## src/rtl/addsub_flag_stage.sv

```systemverilog
// Result register stage behind the 4-bit adder: stores res plus N/Z/C/V and counts overflows.
// Latency 1 cycle; a 2-entry skid buffer absorbs consumer stalls, and in_ready depends only on occupancy.
module addsub_flag_stage #(
  parameter int DEPTH = 2,
  parameter int CNT_W = 4
) (
  input  logic             clk,
  input  logic             rst,
  input  logic             in_valid,
  output logic             in_ready,
  input  logic [3:0]       a,
  input  logic [3:0]       b,
  input  logic             op,
  input  logic [3:0]       sum,
  input  logic             carry,
  output logic             out_valid,
  input  logic             out_ready,
  output logic [3:0]       res,
  output logic             flag_n,
  output logic             flag_z,
  output logic             flag_c,
  output logic             flag_v,
  output logic [CNT_W-1:0] ovf_cnt,
  input  logic             cnt_clr
);

  typedef struct packed {
    logic [3:0] res;
    logic       n;
    logic       z;
    logic       c;
    logic       v;
  } entry_t;

  localparam logic [1:0]       OCC_EMPTY = 2'd0;
  localparam logic [1:0]       OCC_ONE   = 2'd1;
  localparam logic [1:0]       OCC_FULL  = DEPTH[1:0];
  localparam logic [CNT_W-1:0] CNT_MAX   = {CNT_W{1'b1}};

  entry_t     entry0;
  entry_t     entry1;
  entry_t     new_entry;
  logic [1:0] occ;
  logic       push;
  logic       pop;

  // Only the sign bits of the operands feed the overflow flag.
  logic unused_operand_bits;
  assign unused_operand_bits = ^{a[2:0], b[2:0]};

  assign in_ready  = (occ < OCC_FULL);
  assign out_valid = (occ != OCC_EMPTY);
  assign push      = in_valid & in_ready;
  assign pop       = out_valid & out_ready;

  // Flags are captured from the adder outputs as presented; sum is not recomputed.
  always_comb begin
    new_entry     = '0;
    new_entry.res = sum;
    new_entry.n   = sum[3];
    new_entry.z   = (sum == 4'd0);
    new_entry.c   = carry ^ op;
    new_entry.v   = (a[3] ~^ (b[3] ^ op)) & (sum[3] ^ a[3]);
  end

  always_ff @(posedge clk or posedge rst) begin
    if (rst) begin
      entry0 <= '0;
      entry1 <= '0;
      occ    <= OCC_EMPTY;
    end else begin
      case (occ)
        OCC_EMPTY: begin
          if (push) begin
            entry0 <= new_entry;
            occ    <= OCC_ONE;
          end
        end
        OCC_ONE: begin
          if (push && pop) begin
            entry0 <= new_entry;
          end else if (push) begin
            entry1 <= new_entry;
            occ    <= OCC_FULL;
          end else if (pop) begin
            occ    <= OCC_EMPTY;
          end
        end
        default: begin
          if (pop) begin
            entry0 <= entry1;
            occ    <= OCC_ONE;
          end
        end
      endcase
    end
  end

  always_ff @(posedge clk or posedge rst) begin
    if (rst) begin
      ovf_cnt <= '0;
    end else if (cnt_clr) begin
      ovf_cnt <= '0;
    end else if (push && new_entry.v && (ovf_cnt != CNT_MAX)) begin
      ovf_cnt <= ovf_cnt + 1'b1;
    end
  end

  assign res    = entry0.res;
  assign flag_n = entry0.n;
  assign flag_z = entry0.z;
  assign flag_c = entry0.c;
  assign flag_v = entry0.v;

endmodule

```

## config.mk

```make
export PLATFORM = asap7
export DESIGN_NAME = addsub_flag_stage
export DESIGN_NICKNAME = d
export VERILOG_FILES = /design/src/rtl/addsub_flag_stage.sv
export SDC_FILE = /design/constraint.sdc
export NUM_CORES = 1
export LEC_CHECK = 0
export ABC_AREA = 1
export BUFFER_PORTS_ARGS = -buffer_cell BUFx4_ASAP7_75t_R
export CAP_MARGIN = 20
export CORE_MARGIN = 0.5
export CORE_UTILIZATION = 35
export CORNER = BC
export CTS_BUF_LIST = BUFx2_ASAP7_75t_R BUFx4_ASAP7_75t_R BUFx8_ASAP7_75t_R
export DETAILED_ROUTE_END_ITERATION = 12
export PLACE_DENSITY = 0.64
export SLEW_MARGIN = 20
export SYNTH_ARGS = -nofsm -noshare
export SYNTH_HDL_FRONTEND = slang
export SYNTH_SLANG_ARGS = --single-unit
```

## constraint.sdc

```tcl
# times in ps, capacitances in fF
create_clock -name clk -period 185 [get_ports clk]
set_input_delay 18.5 -clock clk [delete_from_list [all_inputs] [get_ports clk]]
set_output_delay 18.5 -clock clk [all_outputs]
set_load 2 [all_outputs]
```

==> impl_metrics.ini, run 1 <==
[logic_synthesis]
yosysTopAreaCell = DFFASRHQNx1
syn_area_per_cell_sq_um = 0.130
ys_ff_latch = 20
synth_cell_types = 21
ys_warn_count = 1
ys_top_cells_by_area = DFFASRHQNx1 42%, NOR2x1 12%, AO21x1 7.8%, NAND2x1 6.9%, INVx1 6.1%
ys_seq_area_frac = 0.424
synth_cells = 138
synthesis.area_sq_um = 17.9
yosys.area.top_type_share = 0.424

[clock_network]
cts_root_buf = BUFx2
clk_pin_slew_worst_paths_ps = 27
clockBufferDepth = 2
cts_made_buffers = 3
htree_num_levels = 1
cts.sink_count = 20
cts_hold_buf = 3
cts_resized = 0
cts_setup_buffers = 0
insertion_delay_ps = 35
cts_tree = built

[sta]
rsz0062_at_grt = false
finClkSkew_ps = 3.06
setup_tns_ps = 0
finalSetupViolations = 0
slew_viol_final = 0
finalHoldViolCount = 0
slew_headroom = 0.611
fmax_mhz = 5830
min_period_ps = 171
fin_crit_sh = 0.927
worst_pin_slew_ps = 125

[finish]
nets = 209
final_util = 0.465
layout-drive-gt1-share = 0.291
mostFrequentLayoutCell = BUFx4
diodes = 0
register_area_sq_um = 7.58
layout_common_cells = 26 x BUFx4, 25 x INVx1, 25 x NOR2x1
area_growth_pct = 29.1
fill_cells = 262
multi_input_comb_area_sq_um = 8.35

[die]
initial_core_util = 0.360
die_x_um = 8.15
die_area_sq_um = 66.4
io_pins = 33
dieHeight_um = 8.15
fp.coreArea_sq_um = 49.7
num_rows = 26

[routing]
wl_per_cell_um = 1.16
drc = 0
drt_iter0_markers = 39
drtAntennaViolNets = 0
drt_first_pass_iters = 3
routed-via-count = 1168
wl_um = 280
post_drt_via_cell_ratio = 4.85

[worst_hold_path]
hold_path_class = in -> reg
min_from = sum[3]

[global_route]
grt_pass1_wl_um = 490
grt_usage = 0.0567
grt_pass1_vias = 1206
overflow = 0
grt_max_degree = 21

[critical_path]
worstPathCellList = NAND2x1 -> INVx1 -> AND2x4 -> NAND2x1 -> OA21x2
crit_top_cell = NAND2x1
path_max_fanout = 15
r2r_start = occ[1]$_DFFE_PP0P_
critPathCaptureType = flip-flop
crit_type = reg -> reg
arrival_ps = 194
crit_slowest_cell = DFFASRHQNx1
start_kind = flip-flop
critPathMaxStageDelay_ps = 62
required_ps = 208
crit_start = occ[1]$_DFFE_PP0P_

[power]
ir_drop_uv = 4240
finalPower_mw = 0.547
leakagePower_nw = 11.2
power.density_nw_per_um2 = 23700

[placement]
dp_hpwl_um = 229
place_congestion = 0.490
numPortBuffers = 26

[run_status]
outcome = finished clean

[run]
cap_viol_max_count = 0
==> Yosys cell counts (all sizes together) <==
library cell	instances
INV	26
NOR2	25
AOI21	4
XNOR2	1
AND2	6
BUF	6
DFFASRHQN	20
TIEHI	1
AND3	1
XOR2	2
NAND2	16
AOI22	1
OR4	1
AO21	18
OA21	3
OAI21	7
==> logic make-up (layout without fill, tap and decap cells) <==
group / Yosys count / count (layout) / share of synthesized area
AOI/OAI and AO/OA: 33 / 33 / 0.187
xor gates and xnor gates: 3 / 3 / 0.0269
buffers and inverters: 32 / 64 / 0.106
DFF: 20 / 20 / 0.424
other: 1 / 20 / 0.00245
and+or+nand+nor: 49 / 49 / 0.254
==> stage by stage <==
stage,cells,cell area [sq um],worst slack [ps],hold slack [ps]
2_1_floorplan,157,18.7,12.9,21.4
3_3_place_gp,233,22.5,19.7,33.4
3_5_place_dp,233,22.5,17.7,33.9
4_1_cts,240,23.0,14.3,0.390
5_1_grt,241,23.1,9.89,2.42
6_report,241,23.1,13.5,3.93
==> sequential cells by signal (all words and copies together), names as in the netlist <==
register and flops:
flag_v 1, res 4, flag_z 1, flag_c 1
occ 2, ovf_cnt 4, entry1 7
==> cell type report <==
type / instances / share of cell area
clock inverter: 1 / 0.00316
timing repair buffer: 34 / 0.143
tie: 20 / 0.0379
clock buffer: 3 / 0.00948
tap: 52 / 0.0657
inverter: 26 / 0.0505
sequential: 20 / 0.328
multi-input combinational: 85 / 0.362
==> path summary, 6_finish.rpt <==
kind,endpoint,slack (ps),cells after the start
setup / recovery,entry1[2]$_DFFE_PP0P_,14,5
hold / removal,entry1[7]$_DFFE_PP0P_,4,2
hold reg to reg,ovf_cnt[3]$_DFFE_PP0P_,41,1
setup reg to reg,entry1[2]$_DFFE_PP0P_,14,5
max in group asynchronous,entry1[0]$_DFFE_PP0P_,149,2
min in group asynchronous,ovf_cnt[0]$_DFFE_PP0P_,15,2
==> metal layers <==
| layer | part of all wire | wire length [um] | up-vias | track usage |
|---|---|---|---|---|
| M1 | - | - | 499 | - |
| M2 | 0.43 | 119 | 618 | 0.122 |
| M3 | 0.50 | 140 | 39 | 0.119 |
| M4 | 0.046 | 13 | 12 | 0.0180 |
| M5 | 0.025 | 7 | 0 | 0.0156 |
| M6 | 0 | 0 | 0 | 0 |
| M7 | 0 | 0 | - | 0 |
==> report_power, final <==
part | total [mW] | switching [mW] | internal, mW | leakage, nW
sequential | 0.227 | 0.0284 | 0.198 | 2.24
clock | 0.0783 | 0.0531 | 0.0252 | 0.179
combinational | 0.241 | 0.114 | 0.127 | 8.79
==> worst max-delay path: cells and delay by family (launching register included) <==
kind | cells | cell delay [ps]
AO/OA/AOI/OAI | 1 | 17
buffers and inverters | 1 | 15
flip-flops | 1 | 62
AND/OR/NAND/NOR | 3 | 65
No activity file was read; power rests on OpenSTA's default activity.
==> run 2, diff against run 1 <==
Settings changed: CAP_MARGIN 20 to not set, CORE_MARGIN 0.5 to 1.2, CTS_CLUSTER_SIZE set to 10.
==> impl_metrics.ini, run 2 (synthesis gave the netlist of run 1 again) <==
[power]
power.internal_mw = 0.371
power.density_nw_per_um2 = 24600
seqPwrFrac = 0.399
comb_power_share = 0.426
leakagePower_nw = 11.3
p_sw_mw = 0.194
ir_drop_uv = 4810
power_frac_clock = 0.175
p_sw_frac = 0.344

[routing]
wl_um = 293
post_drt_via_cell_ratio = 5.08
routed.top_layer = M5
drt_first_pass_iters = 2
wl_per_cell_um = 1.24
drt_iter0_markers = 23
wl_m2_um = 115
drc = 0
route.m4.wl_um = 26
routed-via-count = 1205
route.m3.wl_um = 136
drtAntennaViolNets = 0

[finish]
final_cell_area_sq_um = 23.0
nets = 207
fill_cells = 263
regMostFlops = entry1
final_util = 0.482
largest_reg_flops = 7
diodes = 0
layout_common_cells = 26 x BUFx4, 25 x INVx1, 25 x NOR2x1
layout-drive-gt1-share = 0.283
mostFrequentLayoutCell = BUFx4
area_growth_pct = 28.8

[critical_path]
required_ps = 208
critPathCaptureType = flip-flop
worstRegToRegCells = 5
worstPathCellList = NAND2x1 -> INVx1 -> AND2x4 -> NAND2x1 -> OA21x2
path_max_fanout = 15
crit_slowest_cell = DFFASRHQNx1
start_kind = flip-flop
crit_type = reg -> reg
crit_top_cell = NAND2x1
critPathMaxStageDelay_ps = 62
arrival_ps = 196

[clock_network]
cts_made_buffers = 3
cts_tree = built
cts_resized = 0
insertion_delay_ps = 35
cts.sink_count = 20
clk_pin_slew_worst_paths_ps = 27
htree_num_levels = 1
clockBufferDepth = 2
cts_setup_buffers = 0
cts_root_buf = BUFx2

[worst_hold_path]
hold_depth = 2
hold_path_class = in -> reg

[sta]
final.setup.worst_slack_ps = 11.8
slew_viol_final = 0
fin_crit_sh = 0.936
finalSetupViolations = 0
min_period_ps = 173
finalHoldViolCount = 0
fmax_mhz = 5770
setup_tns_ps = 0
worst_pin_slew_ps = 128
rsz0062_at_grt = false
slew_headroom = 0.600
finClkSkew_ps = 2.54

[die]
die_area_sq_um = 91.1
initial_core_util = 0.374
io_pins = 33
num_rows = 25
fp.coreArea_sq_um = 47.7
die_x_um = 9.55
dieHeight_um = 9.55

[placement]
place_congestion = 0.479
preCtsSetupSlack_ps = 17.1
place_area_sq_um = 22.4
dp_hpwl_um = 238
numPortBuffers = 26

[global_route]
grt_pass1_vias = 1155
grt_pass1_wl_um = 495
overflow = 0
grt_max_degree = 21
grt_usage = 0.0428

[run]
cap_viol_max_count = 0

[run_status]
outcome = finished clean
-- run 2: cell types whose count changed in the layout (fill, tap and decap cells not counted), sizes merged --
cell,delta
BUF,-1
INV,-1
-- run 2: final timing paths --
check | slack (ps) | startpoint | to
worst max register to register | 12 | occ[1]$_DFFE_PP0P_ | entry1[2]$_DFFE_PP0P_
min in group asynchronous | 16 | rst | ovf_cnt[2]$_DFFE_PP0P_
worst min-delay path | 2 | sum[0] | entry1[4]$_DFFE_PP0P_
worst min register to register | 40 | flag_v$_DFFE_PP0P_ | flag_v$_DFFE_PP0P_
max in group asynchronous | 147 | rst | entry1[1]$_DFFE_PP0P_
worst max-delay path | 12 | occ[1]$_DFFE_PP0P_ | entry1[2]$_DFFE_PP0P_
-- run 2: worst max-delay path: cells and delay by family, from the launching register on --
kind                   cells  cell delay (ps)
flip-flops                 1               62
AO/OA/AOI/OAI              1               16
buffers and inverters      1               16
AND/OR/NAND/NOR            3               64
-- run 2: per-stage QoR --
stage	total power [mW]	cells	hold WS (ps)
2_1_floorplan	0.407	157	21.4
3_3_place_gp	0.470	230	33.1
3_5_place_dp	0.472	230	33.2
4_1_cts	0.569	235	0.367
5_1_grt	0.589	237	0.174
6_report	0.566	237	1.73
-- run 2: area by class of cell --
cell class	count	area, sq um	share of cell area
multi-input cells	85	8.35	0.363
flip-flops and latches	20	7.58	0.329
repair buffers	32	3.19	0.139
well taps	50	1.46	0.0633
inverters	26	1.17	0.0507
tie cells	20	0.875	0.0380
clock buffers	4	0.394	0.0171
-- run 2: per-layer routing --
layer,GRT usage,vias to the layer above
M7,0,-
M4,0.0215,14
M6,0,0
M1,-,495
M3,0.0823,51
M5,0.0190,0
M2,0.0874,645
-- run 2: what timing repair did --
action                                  in CTS  in global routing
endpoints found under the hold margin        1                  2
endpoints found under the setup margin       0                  0
hold buffers                                 1                  2
-- run 2: power groups by stage --
stage / Sequential (mW) / Clock [mW] / Combinational [mW]
after floorplan: 0.227 / 0 / 0.180
after global placement: 0.231 / 0 / 0.239
after detailed placement: 0.231 / 0 / 0.241
after CTS: 0.226 / 0.0996 / 0.243
after global routing: 0.229 / 0.104 / 0.255
final: 0.226 / 0.0989 / 0.241
==> run 3, diff against run 2 <==
Clock period 185 ps to 163 ps, I/O delays scaled along.
==> impl_metrics.ini, run 3 (synthesis gave the netlist of run 1 again) <==
[run_status]
outcome = finished clean

[sta]
fin_crit_sh = 0.968
finalHoldViolCount = 0
slew_headroom = 0.596
fmax_mhz = 6340
rsz0062_at_grt = false
worst_pin_slew_ps = 129
final.setup.worst_slack_ps = 5.23
finClkSkew_ps = 3.02
slew_viol_final = 0
min_period_ps = 158
finalSetupViolations = 0
worst_hold_slack_ps = 1.97

[worst_hold_path]
min_from = cnt_clr
hold_depth = 3
hold_path_class = in -> reg
hold_end = ovf_cnt[3]$_DFFE_PP0P_

[critical_path]
reg2reg_to = res[0]$_DFFE_PP0P_
crit_slowest_cell = DFFASRHQNx1
critPathMaxStageDelay_ps = 43
critPathTopFamily = buffers and inverters
worstPathCellList = BUFx3 -> NAND2x2 -> AND2x4 -> INVx3 -> OAI21x1 -> BUFx3 -> NOR2x1 -> AO21x2
worstRegToRegCells = 8
arrival_ps = 180
crit_top_cell = BUFx3
crit_type = reg -> reg
worstPathBufferInverterCount = 3
required_ps = 185
r2r_start = occ[1]$_DFFE_PP0P_
critPathCaptureType = flip-flop
start_kind = flip-flop
reg2reg_slack_ps = 5
path_max_fanout = 9

[global_route]
grt_usage = 0.0442
grt_max_degree = 21
grt_pass1_vias = 1215
overflow = 0
grt_pass1_wl_um = 523

[finish]
layout_common_cells = 26 x BUFx4, 25 x NOR2x1, 23 x INVx1
mostFrequentLayoutCell = BUFx4
layout-drive-gt1-share = 0.309
final_cell_area_sq_um = 23.4
area_growth_pct = 30.8
diodes = 0
nets = 211
final_util = 0.490
largest_reg_flops = 7
regMostFlops = entry1
fill_cells = 258

[die]
die_x_um = 9.55
fp.coreArea_sq_um = 47.7
initial_core_util = 0.374
num_rows = 25
io_pins = 33
die_area_sq_um = 91.1
dieHeight_um = 9.55

[routing]
route.m4.wl_um = 20
routed-via-count = 1183
route.m3.wl_um = 138
drtAntennaViolNets = 0
drt_iter0_markers = 11
wl_um = 297
post_drt_via_cell_ratio = 4.91
drt_first_pass_iters = 2
wl_per_cell_um = 1.23
drc = 0
wl_m2_um = 124

[clock_network]
htree_num_levels = 1
cts_root_buf = BUFx2
cts.sink_count = 20
cts_made_buffers = 3
insertion_delay_ps = 34
clk_pin_slew_worst_paths_ps = 27
cts_tree = built
clockBufferDepth = 2

[power]
power_frac_clock = 0.173
comb_power_share = 0.435
ir_drop_uv = 4680
power.density_nw_per_um2 = 27700
seqPwrFrac = 0.392
p_sw_mw = 0.222
leakagePower_nw = 11.7
p_sw_frac = 0.343
finalPower_mw = 0.648
power.internal_mw = 0.426

[placement]
numPortBuffers = 26
place_congestion = 0.481
preCtsSetupSlack_ps = 0.280
dp_hpwl_um = 245
place_area_sq_um = 22.6

[run]
cap_viol_max_count = 0
==> run 3: cell types whose count changed in the layout (fill, tap and decap cells not counted) <==
cell / previous run / this run
BUFx3: 2 / 5
INVx1: 25 / 23
INVx2: 0 / 2
BUFx2: 6 / 7
==> run 3: tightest hold or removal path: stages <==
cell	delay [ps]
BUFx2	10
BUFx4	19
AOI21x1	6
==> run 3: cell type report <==
cell class	count	area, sq um	share of cell area
tie cells	20	0.875	0.0374
repair buffers	36	3.53	0.151
multi-input cells	85	8.35	0.357
well taps	50	1.46	0.0623
flip-flops and latches	20	7.58	0.324
clock buffers	4	0.394	0.0168
inverters	26	1.20	0.0511
==> run 3: timing repair <==
action / CTS / global route
hold endpoints to repair: 4 / 0
setup buffers: 1 / 0
hold buffers: 4 / 0
gates resized for setup: 1 / 0
setup endpoints to repair: 4 / 0
==> run 3: metal layers <==
layer	track usage	share of wire
M2	0.0962	0.42
M3	0.0861	0.46
M4	0.0178	0.067
M5	0.0152	0.044
M6	0	0
M7	0	0
==> run 3: through the flow <==
step                      TNS, ps  instances
after floorplan             -22.7        157
after global placement          0        232
after detailed placement        0        232
after CTS                       0        241
after global routing            0        241
final                           0        241
==> run 3: worst max path at each step <==
stage                  startpoint               endpoint  slack [ps]  cells after the start
2_1_floorplan  occ[1]$_DFFE_PP0P_     res[0]$_DFFE_PP0P_          -6                      8
3_3_place_gp   occ[1]$_DFFE_PP0P_  entry1[2]$_DFFE_PP0P_           1                      5
3_5_place_dp   occ[1]$_DFFE_PP0P_  entry1[2]$_DFFE_PP0P_         0.3                      5
4_1_cts        occ[1]$_DFFE_PP0P_     res[0]$_DFFE_PP0P_           6                      8
5_1_grt        occ[1]$_DFFE_PP0P_     res[1]$_DFFE_PP0P_         0.3                      8
6_report       occ[1]$_DFFE_PP0P_     res[0]$_DFFE_PP0P_           5                      8
==> run 3: power by group through the flow <==
| stage | Clock (mW) | Sequential, mW | Combinational [mW] |
|---|---|---|---|
| 4_1_cts | 0.114 | 0.254 | 0.286 |
| 3_5_place_dp | 0 | 0.262 | 0.277 |
| 2_1_floorplan | 0 | 0.258 | 0.204 |
| 6_report | 0.112 | 0.254 | 0.282 |
| 3_3_place_gp | 0 | 0.261 | 0.274 |
| 5_1_grt | 0.119 | 0.257 | 0.299 |
